[src/rtl/motion_monitor.sv]
// Pointer-motion monitor: it filters jitter, tracks INIT/IDLE/MOVING activity and
// queues every real motion event in a first-word-fall-through FIFO.
module motion_monitor #(
    parameter int COORD_W      = 11,
    parameter int DEADBAND     = 0,
    parameter int IDLE_SAMPLES = 16,
    parameter int FIFO_DEPTH   = 8
) (
    input  logic                           PS2_CLK,
    input  logic                           reset,
    input  logic                           sample_en,
    input  logic [COORD_W-1:0]             x_in,
    input  logic [COORD_W-1:0]             y_in,
    input  logic [2:0]                     btn_in,
    output logic                           moving,
    output logic                           idle,
    output logic [3:0]                     dir,
    output logic signed [COORD_W:0]        dx,
    output logic signed [COORD_W:0]        dy,
    output logic                           evt_valid,
    output logic [3+2*COORD_W-1:0]         evt_data,
    input  logic                           evt_ready,
    output logic [$clog2(FIFO_DEPTH):0]    evt_count,
    output logic                           evt_overflow
);

    localparam int PTR_W  = $clog2(FIFO_DEPTH);
    localparam int CNT_W  = PTR_W + 1;
    localparam int DATA_W = 3 + 2 * COORD_W;
    localparam int QW     = $clog2(IDLE_SAMPLES + 1);
    localparam logic [COORD_W:0] DB = DEADBAND[COORD_W:0];

    typedef enum logic [1:0] {INIT, IDLE, MOVING} state_t;

    state_t                    state_q, state_d;
    logic [QW-1:0]             quiet_q, quiet_d;
    logic [COORD_W-1:0]        prev_x_q, prev_x_d, prev_y_q, prev_y_d;
    logic [2:0]                prev_btn_q, prev_btn_d;
    logic signed [COORD_W:0]   dx_q, dx_d, dy_q, dy_d;
    logic [3:0]                dir_q, dir_d;
    logic                      moving_q, moving_d, idle_q, idle_d;
    logic [DATA_W-1:0]         mem_q [FIFO_DEPTH];
    logic [DATA_W-1:0]         mem_d [FIFO_DEPTH];
    logic [PTR_W-1:0]          wr_ptr_q, wr_ptr_d, rd_ptr_q, rd_ptr_d;
    logic [CNT_W-1:0]          count_q, count_d;
    logic                      ovf_q, ovf_d;

    logic signed [COORD_W:0]   diff_x, diff_y;
    logic [COORD_W:0]          abs_x, abs_y;
    logic                      motion, push, pop, full, wr_en;

    // Displacements are taken one bit wider than the coordinates so they never wrap.
    always_comb begin
        diff_x = $signed({1'b0, x_in}) - $signed({1'b0, prev_x_q});
        diff_y = $signed({1'b0, y_in}) - $signed({1'b0, prev_y_q});
        abs_x  = diff_x[COORD_W] ? -diff_x : diff_x;
        abs_y  = diff_y[COORD_W] ? -diff_y : diff_y;
        motion = (abs_x > DB) || (abs_y > DB) || (btn_in != prev_btn_q);
        push   = sample_en && (state_q != INIT) && motion;
    end

    always_comb begin
        state_d = state_q;
        quiet_d = quiet_q;
        if (sample_en) begin
            case (state_q)
                INIT: state_d = IDLE;
                IDLE: begin
                    if (motion) begin
                        state_d = MOVING;
                        quiet_d = '0;
                    end
                end
                MOVING: begin
                    if (motion) begin
                        quiet_d = '0;
                    end else if (quiet_q == QW'(IDLE_SAMPLES - 1)) begin
                        state_d = IDLE;
                        quiet_d = '0;
                    end else begin
                        quiet_d = quiet_q + QW'(1);
                    end
                end
                default: state_d = INIT;
            endcase
        end
    end

    always_comb begin
        moving_d = (state_d == MOVING);
        idle_d   = (state_d == IDLE);
    end

    // prev_* only follow the inputs on real motion, so slow drift still adds up.
    always_comb begin
        prev_x_d   = prev_x_q;
        prev_y_d   = prev_y_q;
        prev_btn_d = prev_btn_q;
        dx_d       = dx_q;
        dy_d       = dy_q;
        dir_d      = dir_q;
        if ((sample_en && state_q == INIT) || push) begin
            prev_x_d   = x_in;
            prev_y_d   = y_in;
            prev_btn_d = btn_in;
        end
        if (push) begin
            dx_d  = diff_x;
            dy_d  = diff_y;
            dir_d = {diff_y[COORD_W], !diff_y[COORD_W] && (diff_y != '0),
                     diff_x[COORD_W], !diff_x[COORD_W] && (diff_x != '0)};
        end
    end

    // A full FIFO still accepts a push when a pop frees the head in the same cycle.
    always_comb begin
        full     = (count_q == CNT_W'(FIFO_DEPTH));
        pop      = (count_q != '0) && evt_ready;
        wr_en    = push && (!full || pop);
        ovf_d    = ovf_q || (push && full && !pop);
        mem_d    = mem_q;
        wr_ptr_d = wr_ptr_q;
        rd_ptr_d = rd_ptr_q;
        count_d  = count_q;
        if (wr_en) begin
            mem_d[wr_ptr_q] = {btn_in, x_in, y_in};
            wr_ptr_d        = wr_ptr_q + PTR_W'(1);
        end
        if (pop) begin
            rd_ptr_d = rd_ptr_q + PTR_W'(1);
        end
        if (wr_en && !pop) begin
            count_d = count_q + CNT_W'(1);
        end else if (pop && !wr_en) begin
            count_d = count_q - CNT_W'(1);
        end
    end

    always_ff @(posedge PS2_CLK) begin
        if (reset) begin
            state_q    <= INIT;
            quiet_q    <= '0;
            prev_x_q   <= '0;
            prev_y_q   <= '0;
            prev_btn_q <= '0;
            dx_q       <= '0;
            dy_q       <= '0;
            dir_q      <= '0;
            moving_q   <= 1'b0;
            idle_q     <= 1'b0;
            wr_ptr_q   <= '0;
            rd_ptr_q   <= '0;
            count_q    <= '0;
            ovf_q      <= 1'b0;
        end else begin
            state_q    <= state_d;
            quiet_q    <= quiet_d;
            prev_x_q   <= prev_x_d;
            prev_y_q   <= prev_y_d;
            prev_btn_q <= prev_btn_d;
            dx_q       <= dx_d;
            dy_q       <= dy_d;
            dir_q      <= dir_d;
            moving_q   <= moving_d;
            idle_q     <= idle_d;
            wr_ptr_q   <= wr_ptr_d;
            rd_ptr_q   <= rd_ptr_d;
            count_q    <= count_d;
            ovf_q      <= ovf_d;
        end
    end

    always_ff @(posedge PS2_CLK) begin
        mem_q <= mem_d;
    end

    assign moving       = moving_q;
    assign idle         = idle_q;
    assign dir          = dir_q;
    assign dx           = dx_q;
    assign dy           = dy_q;
    assign evt_valid    = (count_q != '0);
    assign evt_data     = mem_q[rd_ptr_q];
    assign evt_count    = count_q;
    assign evt_overflow = ovf_q;

endmodule

[config.mk]
export PLATFORM = asap7
export DESIGN_NAME = motion_monitor
export DESIGN_NICKNAME = d
export VERILOG_FILES = /design/src/rtl/motion_monitor.sv
export SDC_FILE = /design/constraint.sdc
export NUM_CORES = 1
export LEC_CHECK = 0
export ABC_CLOCK_PERIOD_IN_PS = 785
export BUFFER_PORTS_ARGS = -buffer_cell BUFx2_ASAP7_75t_R
export CAP_MARGIN = 20
export CORE_MARGIN = 3
export CORE_UTILIZATION = 57
export CORNER = WC
export CTS_BUF_LIST = BUFx8_ASAP7_75t_R
export CTS_CLUSTER_DIAMETER = 15
export DETAILED_ROUTE_END_ITERATION = 6
export PLACE_DENSITY = 0.83
export SLEW_MARGIN = 30
export SYNTH_ARGS = -nofsm -noshare
export SYNTH_HDL_FRONTEND = slang
export SYNTH_SLANG_ARGS = --single-unit
[constraint.sdc]
# times in ps, capacitances in fF
create_clock -name PS2_CLK -period 785 [get_ports PS2_CLK]
set_input_delay 117.75 -clock PS2_CLK [delete_from_list [all_inputs] [get_ports PS2_CLK]]
set_output_delay 117.75 -clock PS2_CLK [all_outputs]
set_load 5 [all_outputs]
After elaboration in Yosys (flattened, before gate mapping):

Index checks and enable logic that the tools add are counted.

* register bits: 273

* order comparisons: 5
* equal/unequal tests: 8
* mux-type cells: 19
* reductions and logical operators: 30
* $add $sub $neg: 9
* bitwise gates (word level): 2

Operators by type and width (count)
* bitwise mux 200 bit: 1
* binary-select mux 25 bit (select 3 bit): 1
* demux 25 bit (select 3 bit): 1
* two-way mux 25 bit: 3
* greater-than comparator 12 x 1 -> 1 bit (second input constant): 2
* two-way mux 12 bit: 2
* negation 12 bit: 2
* nonzero test 12 bit: 2
* subtractor 11 x 11 -> 12 bit: 2
* two-way mux 5 bit: 3
* logical AND 1 bit: 12
* one-hot mux 5 bit (2 select lines): 1
* greater-or-equal comparator 4 bit (second input constant): 2
* two-way mux 2 bit: 4
* two-way mux 4 bit: 2
* inverter 3 -> 4 bit: 2
* adder 3 x 1 -> 3 bit (second input constant): 2
* one-hot mux 2 bit (3 select lines): 1
* nonzero test 2 bit: 3
* adder 5 x 1 -> 5 bit (second input constant): 1
* equality test 5 x 4 -> 1 bit (second input constant): 1
* logical NOT 1 bit: 5
* logical OR 1 bit: 5
* adder 4 x 1 -> 4 bit (second input constant): 1
* other kinds (10): 12

Logic depth before layout (Yosys ltp):

Gate-level depths: netlist of the first run.

* depth in word-level cells: 12
* depth in mapped cells: 16
* depth with buffers taken out: 12

Worst setup path before layout of the first run:

Ideal clock, no wire load.

* path type: input -> register
* start: input port x_in[0]
* end: register dy_q[1], in the netlist dy[1]
* library setup time: 27.6 ps
* path buffers: 3
* slack: -49.7 ps
* arrival time: 807.1 ps
* stages on the path: 15
* cells stage by stage: BUFx2 NOR2x1 FAx1 MAJx2 MAJx2 AO221x1 XNOR2x2 OR4x1 OR3x1 OR5x1 AND2x4 BUFx6f NAND2x1 OA211x2 BUFx2

* cells in the longest elaborated chain, start to end: 7

RTL lines
* start: declaration: line 12 `input logic [COORD_W-1:0] x_in,`
* subtractor 11 x 11 -> 12 bit *: line 54 `diff_x = $signed({1'b0, x_in}) - $signed({1'b0, prev_x_q});`
* negation 12 bit: line 56 `abs_x = diff_x[COORD_W] ? -diff_x : diff_x;`
* two-way mux 12 bit *: line 56
* greater-than comparator 12 x 1 -> 1 bit *: line 58 `motion = (abs_x > DB) || (abs_y > DB) || (btn_in != prev_btn_q);`
* logical OR 1 bit * (2 in series): line 58
* logical AND 1 bit *: line 59 `push = sample_en && (state_q != INIT) && motion;`
* end signal: assignment: line 162 `dy_q <= dy_d;`
* end: declaration: line 39 `logic signed [COORD_W:0] dx_q, dx_d, dy_q, dy_d;`

Mark *: on every way between the ends. The rest lies on a longest branch, timed or not.
A chain may end at the register's enable or synchronous reset.

Worst setup path in the final report of the first run:

* start: register prev_x_q[0]
* end: register quiet_q[1]

* cells in the longest elaborated chain, start to end: 8

RTL lines
* start: declaration: line 37 `logic [COORD_W-1:0] prev_x_q, prev_x_d, prev_y_q, prev_y_d;`
* start signal: assignment: line 158 `prev_x_q <= prev_x_d;`
* subtractor 11 x 11 -> 12 bit *: line 54
* negation 12 bit: line 56
* two-way mux 12 bit *: line 56
* greater-than comparator 12 x 1 -> 1 bit *: line 58
* logical OR 1 bit * (2 in series): line 58
* two-way mux 5 bit or inequality test 2 bit (tied branches)
* one-hot mux 5 bit (2 select lines) or AND reduction 3 bit (tied branches)
* end signal: assignment: line 157 `quiet_q <= quiet_d;`
* end: declaration: line 36 `logic [QW-1:0] quiet_q, quiet_d;`

Marked as above.

==> results of run 1 <==
-- sequential cells by signal, summed over array words and instances (netlist names), 4 cells and up --
name and count:
dy 12, quiet_q 5, dx 11, evt_count 4, prev_y_q 11, prev_x_q 11
mem_q 200
-- area by class of cell --
class	count	area, um2
Clock buffer	43	7.52
Clock inverter	15	0.773
Fill cell	1773	141
Inverter	135	6.01
Multi-Input combinational cell	1062	109
Sequential cell	271	79.1
Tap cell	140	4.08
Timing Repair Buffer	164	14.3
-- report_power, final --
group          leakage [nW]  switching, mW  internal (mW)
Combinational          1830          0.201          0.223
Clock                   150          0.112          0.148
Sequential              857         0.0358          0.399
-- final timing paths --
path | cells after the start | slack, ps | endpoint | start
min reg2reg | 1 | 85 | quiet_q[3] | quiet_q[3]
max reg2reg | 13 | 20 | quiet_q[1] | prev_x_q[0]
max | 13 | 20 | quiet_q[1] | prev_x_q[0]
min | 2 | 37 | quiet_q[4] | reset
-- cells by family after synthesis --
group / synth area share [%]
XOR/XNOR: 3.99
flip-flops: 37.8
adder cells (fa/ha/maj): 1.14
buffers and inverters: 10.4
AND/OR/NAND/NOR: 22.1
AO/OA/AOI/OAI: 24.6
-- routing by layer --
metal  global-route usage, %  vias up  part of all wire [%]
M1                         -     5510                     -
M2                      17.2     7822                    38
M3                      14.2      801                    47
M4                      2.99      103                    13
M5                      1.55        2                   2.5
M6                         0        0                     0
M7                         0        -                     0
-- cells in the final DEF, fill, tap and decap left out, types with 15 or more instances in the layout --
cell type and count:
NAND2x1 321, DFFHQNx1 269, OA21x2 237, INVx1 140, OA211x2 136, BUFx2 132
OR3x1 59, AO21x1 50, BUFx8 43, OR2x2 37, OAI21x1 31, XNOR2x2 27
AND2x2 26, XOR2x2 25, BUFx6f 20, AND3x1 18, OR4x1 17, MAJx2 15
-- synthesized netlist by cell type, types with 26 or more instances --
master,count
OAI21x1,31
DFFHQNx1,271
BUFx2,151
OR2x2,37
NAND2x1,321
INVx1,135
BUFx3,30
AO21x1,51
OA211x2,136
OR3x1,59
AND2x2,26
XNOR2x2,27
OA21x2,237
-- repair_timing --
action,CTS,global route
setup buffers,0,1
setup endpoints to repair,0,22
gates resized for setup,0,7
-- through the flow --
step	hold slack [ps]	utilization, %	total power, mW	area, um2	std cells
floorplan	79.3	-	0.805	209	1662
global placement	83.9	58.4	0.864	211	1768
detailed placement	84.5	58.6	0.873	212	1770
CTS	32.0	60.9	1.13	220	1828
global route	31.0	61.0	1.16	220	1830
finish	36.9	61.0	1.12	220	1830
-- critical path: cells and delay by family, from the launching register on --
| kind | cells | cell delay [ps] |
|---|---|---|
| AND/OR/NAND/NOR | 5 | 269 |
| adder cells (fa/ha/maj) | 3 | 135 |
| AO/OA/AOI/OAI | 3 | 121 |
| flip-flops | 1 | 101 |
| XOR/XNOR | 1 | 65 |
| buffers and inverters | 1 | 45 |
==> results.md, run 1 <==
- Status: finished, final reports clean
- Netlist Area Pre-Place: 209 um2
- Slowest cell on crit path: DFFHQNx1
- Total Wirelength: 4.10 mm
- Crit path DAT: 858 ps
- Total GRT Usage: 7.40%
- Worst skew pair latency: 115 ps
- Syn nets: 1693
- Worst path required time: 878 ps
- Core area: 361 um2
- RSZ-0062 raised after global routing: false
- Prevailing post-synth register cell: DFFHQNx1
- Routed Antenna Nets: 0
- MaxCap Viol Count: 0
- Min-delay worst type: input pin to register
- First-pass GRT wire length: 6.39 mm
- Worst Path Max Fanout: 25
- CTS root buffer: BUFx8
- Power Density: 5090 nW/um2
- Setup_tns: 0 ps
- Hold Violations, Final: 0
- # nets final: 1699
- # DRC: 0
- DIE WIDTH: 25.2 um
- Port buffer count: 89
- FP Rows: 70
- DIE AREA: 633 um2
- TritonRoute pass-1 iters: 4
- Die height: 25.2 um
- Relative slew margins: 33.9%
- Via Count: 14200
- Max incr delay on CP: 101 ps
- Largest net degree at the start of global routing: 58
- Vias per cell: 7.78
- Pre-CTS setup slack: -36.8 ps
- Crit path cell chain: NOR2x2 > FAx1 > MAJx2 > MAJx2 > AO221x1 > XNOR2x2 > OR4x1 > NOR3x1 > AND5x2 > BUFx12f > AND5x1 > AO221x1 > OA21x2
- # diodes: 0
- Synth top area cells: DFFHQNx1 38%, NAND2x1 13%, OA21x2 12%
- DRT iter0 DRCs: 275
- Top cell type's share of synthesized area: 37.8%
- M4 wire length: 533 um
- Slack of the critical path: 19.6 ps
- Clock Path Buffers: 3
- Clock Sinks: 271
- Sequential cell area fraction in the yosys report: 37.8%
- Clk slew on worst S/H paths: 23 ps
- Distinct cells, synth: 39
- Startpoint Class: register
- Critical Path Sink Type: register
- Htree depth: 2
- Final period util: 97.5%
- Tmin final: 765 ps
- Yosys top cell by area: DFFHQNx1
- Syn avg cell area: 0.126 um2
- Wire per inst: 2.24 um
- Initial core utilization: 57.9%
- Cell count after synthesis: 1662
- CTS Buf Count: 34
- Number of global-route vias before repair: 12600
- Routability cong.: 0.544
- IO Pins: 90
- Number of setup violations in the final report: 0
- M2 wire length: 1.55 mm
- Syn. warnings: 1
- Pins Over Slew Limit: 0
- Total gr overflow: 0
- #FFs+latches synth: 271
- FFs w/ async S/R, synth: 0%
- Clock tree from TritonCTS: built
- Post-CTS Hold Fix Bufs: 0
- M3 wire length: 1.91 mm
- Achievable Freq: 1.31 GHz
- Slew @ Worst Pin: 212 ps
- Critical path class: register to register
- DPL Wire Length: 2.75 mm
- Peak VDD IR: 2110 uV
- Ratio of cells with drive above 1 in the final layout: 43.4%
- P_leak: 2840 nW
- Final Skew: 7.21 ps
- Layout area overhead: 5.38%
Note: power is estimated with default switching activity, not from simulation.
==> inputs of run 2 (changes only) <==
- ABC_AREA: not set -> 1
==> run 2 against run 1 <==
  * Clock-buffer cell count down 2
  * Synthesized area decreased by 4.5%
  * Utilization increased by 1.4 points
  * Hold slack better by 17 ps
  * Die area shrank 3.4%
  * Sequential power is 11% higher
  * Final area fell by 2.9%
  * Clock skew is 0.36 ps lower
  * Maximum frequency rose by 2.8%
  * Setup slack better by 21 ps
  * Register-to-register slack better by 21 ps
  * Critical path type unchanged
  * Critical endpoint is now mem_q[49]
==> results.md, run 2 <==
- P_leak: 2560 nW
- Initial core utilization: 58.2%
- Layout area overhead: 7.14%
- Number of global-route vias before repair: 12200
- Clk slew on worst S/H paths: 23 ps
- Die height: 24.7 um
- Htree depth: 2
- Grt M3 use: 14.5%
- Status: finished, final reports clean
- Crit path cell chain: NOR2x1 > INVx1 > FAx1 > BUFx2 > OAI21x1 > NAND2x1 > OAI21x1 > XNOR2x1 > NAND2x2 > NOR3x1 > NAND3x1 > OAI21x1 > NOR2x2 > AND4x2 > BUFx5 > NOR2x1 > AO21x1
- Pins Over Slew Limit: 0
- Commonest non-fill, non-tap cell in the layout: AO21x1
- CTS resizes: 0
- Final Cell Area: 214 um2
- Clock Path Buffers: 3
- #FFs+latches synth: 271
- Ratio of cells with drive above 1 in the final layout: 25.8%
- Routed Antenna Nets: 0
- Crit path top cell by count: OAI21x1
- # nets final: 1668
- Critical Path Sink Type: register
- Port buffer count: 89
- Achievable Freq: 1.34 GHz
- DPL Wire Length: 2.77 mm
- Critical path's top delay family: simple AND/OR/NAND/NOR gates
- Via Count: 13200
- Distinct cells, synth: 40
- Most flops, register: mem_q
- Total Wirelength: 3.94 mm
- Core Util, Final: 62.3%
- Hold Violations, Final: 0
- Syn. warnings: 1
- FFs w/ async S/R, synth: 0%
- Peak VDD IR: 1640 uV
- Total gr overflow: 0
- Startpoint Class: register
- Dpl cell area: 205 um2
- # diodes: 0
- Final Skew: 6.85 ps
- Yosys top cell by area: DFFHQNx1
- Routability cong.: 0.530
- M4 wire length: 512 um
- Clock tree from TritonCTS: built
- Most common cell in the netlist: AO21x1
- Relative slew margins: 30.9%
- Commonest cells after routing, fill and taps aside: 327 x AO21x1, 269 x DFFHQNx1, 249 x NOR2x1, 159 x INVx1, 124 x BUFx2
- M4 usage: 3.08%
- IO Pins: 90
- Worst skew pair latency: 112 ps
- Commonest cells post-synth: 327 x AO21x1, 271 x DFFHQNx1, 249 x NOR2x1
- Sequential cell area fraction in the yosys report: 39.6%
- FP Rows: 68
- Slowest cell on crit path: DFFHQNx1
- MaxCap Viol Count: 0
- Number of setup violations in the final report: 0
- Worst path required time: 889 ps
- Top Usage Layer GRT: M2
- Critical path class: register to register
- Min-delay worst type: input pin to register
- Synth top area cells: DFFHQNx1 40%, AO21x1 14%, NOR2x1 11%
- M2 wire length: 1.50 mm
- Slew @ Worst Pin: 221 ps
- Max incr delay on CP: 87 ps
- Clock Sinks: 271
- RSZ-0062 raised after global routing: false
- Power Density: 5330 nW/um2
- CTS root buffer: BUFx8
- Buf+Inv Stages, Crit Path: 3
- M3 wire length: 1.81 mm
- Total GRT Usage: 7.53%
- Netlist Area Pre-Place: 200 um2
- # DRC: 0
- Largest net degree at the start of global routing: 40
- Worst Path Max Fanout: 24
- DIE WIDTH: 24.7 um
- Core area: 343 um2
- Post-CTS Hold Fix Bufs: 0
- TritonRoute pass-1 iters: 4
- Cell count after synthesis: 1581
- Syn avg cell area: 0.126 um2
- Crit path DAT: 849 ps
- Setup bufs post-CTS: 0
- First-pass GRT wire length: 6.21 mm
- Top cell type's share of synthesized area: 39.6%
- Max reg flops: 200
- Number of fill cells: 1688
- DIE AREA: 611 um2
- Tmin final: 745 ps
- Final period util: 94.9%
- Prevailing post-synth register cell: DFFHQNx1
- Setup_tns: 0 ps
- Vias per cell: 7.33
- CTS Buf Count: 34
- Syn nets: 1612
- DRT iter0 DRCs: 273
- Wire per inst: 2.19 um
- Global Route M2 Usage: 17.3%
-- run 2: cell count changes after synthesis, moves of 18 or more --
cell      previous run  this run
OR3x1               59         8
NOR2x1              12       249
AOI21x1              6        38
AO21x1              51       327
OR2x2               37         1
OA21x2             237        99
BUFx2              151        90
NAND2x1            321        79
OA211x2            136        19
AND2x2              26        44
AOI22x1              0        22
AOI221x1             1        20
XNOR2x2             27         7
-- run 2: path summary, 6_finish.rpt --
| kind | startpoint | to | slack, ps | cells past startpoint |
|---|---|---|---|---|
| max | prev_y_q[0] | mem_q[49] | 40 | 17 |
| min | sample_en | state_q[1] | 54 | 3 |
| max reg2reg | prev_y_q[0] | mem_q[49] | 40 | 17 |
| min reg2reg | dx[7] | dx[7] | 81 | 1 |
-- run 2: metrics by stage --
step	hold WS, ps	std cells	power, mW	worst slack, ps
2_1_floorplan	75.6	1581	0.826	2.60
3_3_place_gp	78.0	1733	0.889	2.92
3_5_place_dp	79.3	1735	0.897	-9.26
4_1_cts	51.6	1796	1.14	43.7
5_1_grt	51.5	1798	1.18	1.02
6_report	53.9	1798	1.14	40.2
-- run 2: worst min-delay path: stages --
cell    delay, ps
BUFx2          24
OA22x2         29
NOR2x1         15
-- run 2: report_power, final --
group,internal [mW],switching (mW),total [mW]
Combinational,0.198,0.205,0.405
Clock,0.142,0.112,0.255
Sequential,0.434,0.0459,0.481
-- run 2: cell families (layout without fill, tap and decap cells) --
kind of cell / after synthesis / in the layout / share of synthesized area, %
AOI/OAI and AO/OA: 556 / 556 / 28.4
and+or+nand+nor: 425 / 425 / 19.4
buffers and inverters: 285 / 366 / 8.98
adders and majority gates: 5 / 5 / 0.402
DFF: 271 / 271 / 39.6
xor gates and xnor gates: 39 / 39 / 3.16
-- run 2: final cells by class --
class	instances	area, um2	share of cell area [%]
clock buffer	41	7.17	3.35
sequential	271	79.1	37.0
multi-input combinational	1025	103	48.0
inverter	149	6.62	3.09
timing repair buffer	156	13.3	6.23
clock inverter	20	1.01	0.470
tap	136	3.97	1.85
-- run 2: metal layers --
metal  up-vias  part of all wire, %
M3         700                   46
M1        5285                    -
M5           2                  3.0
M6           0                    0
M4          89                   13
M2        7112                   38
M7           -                    0
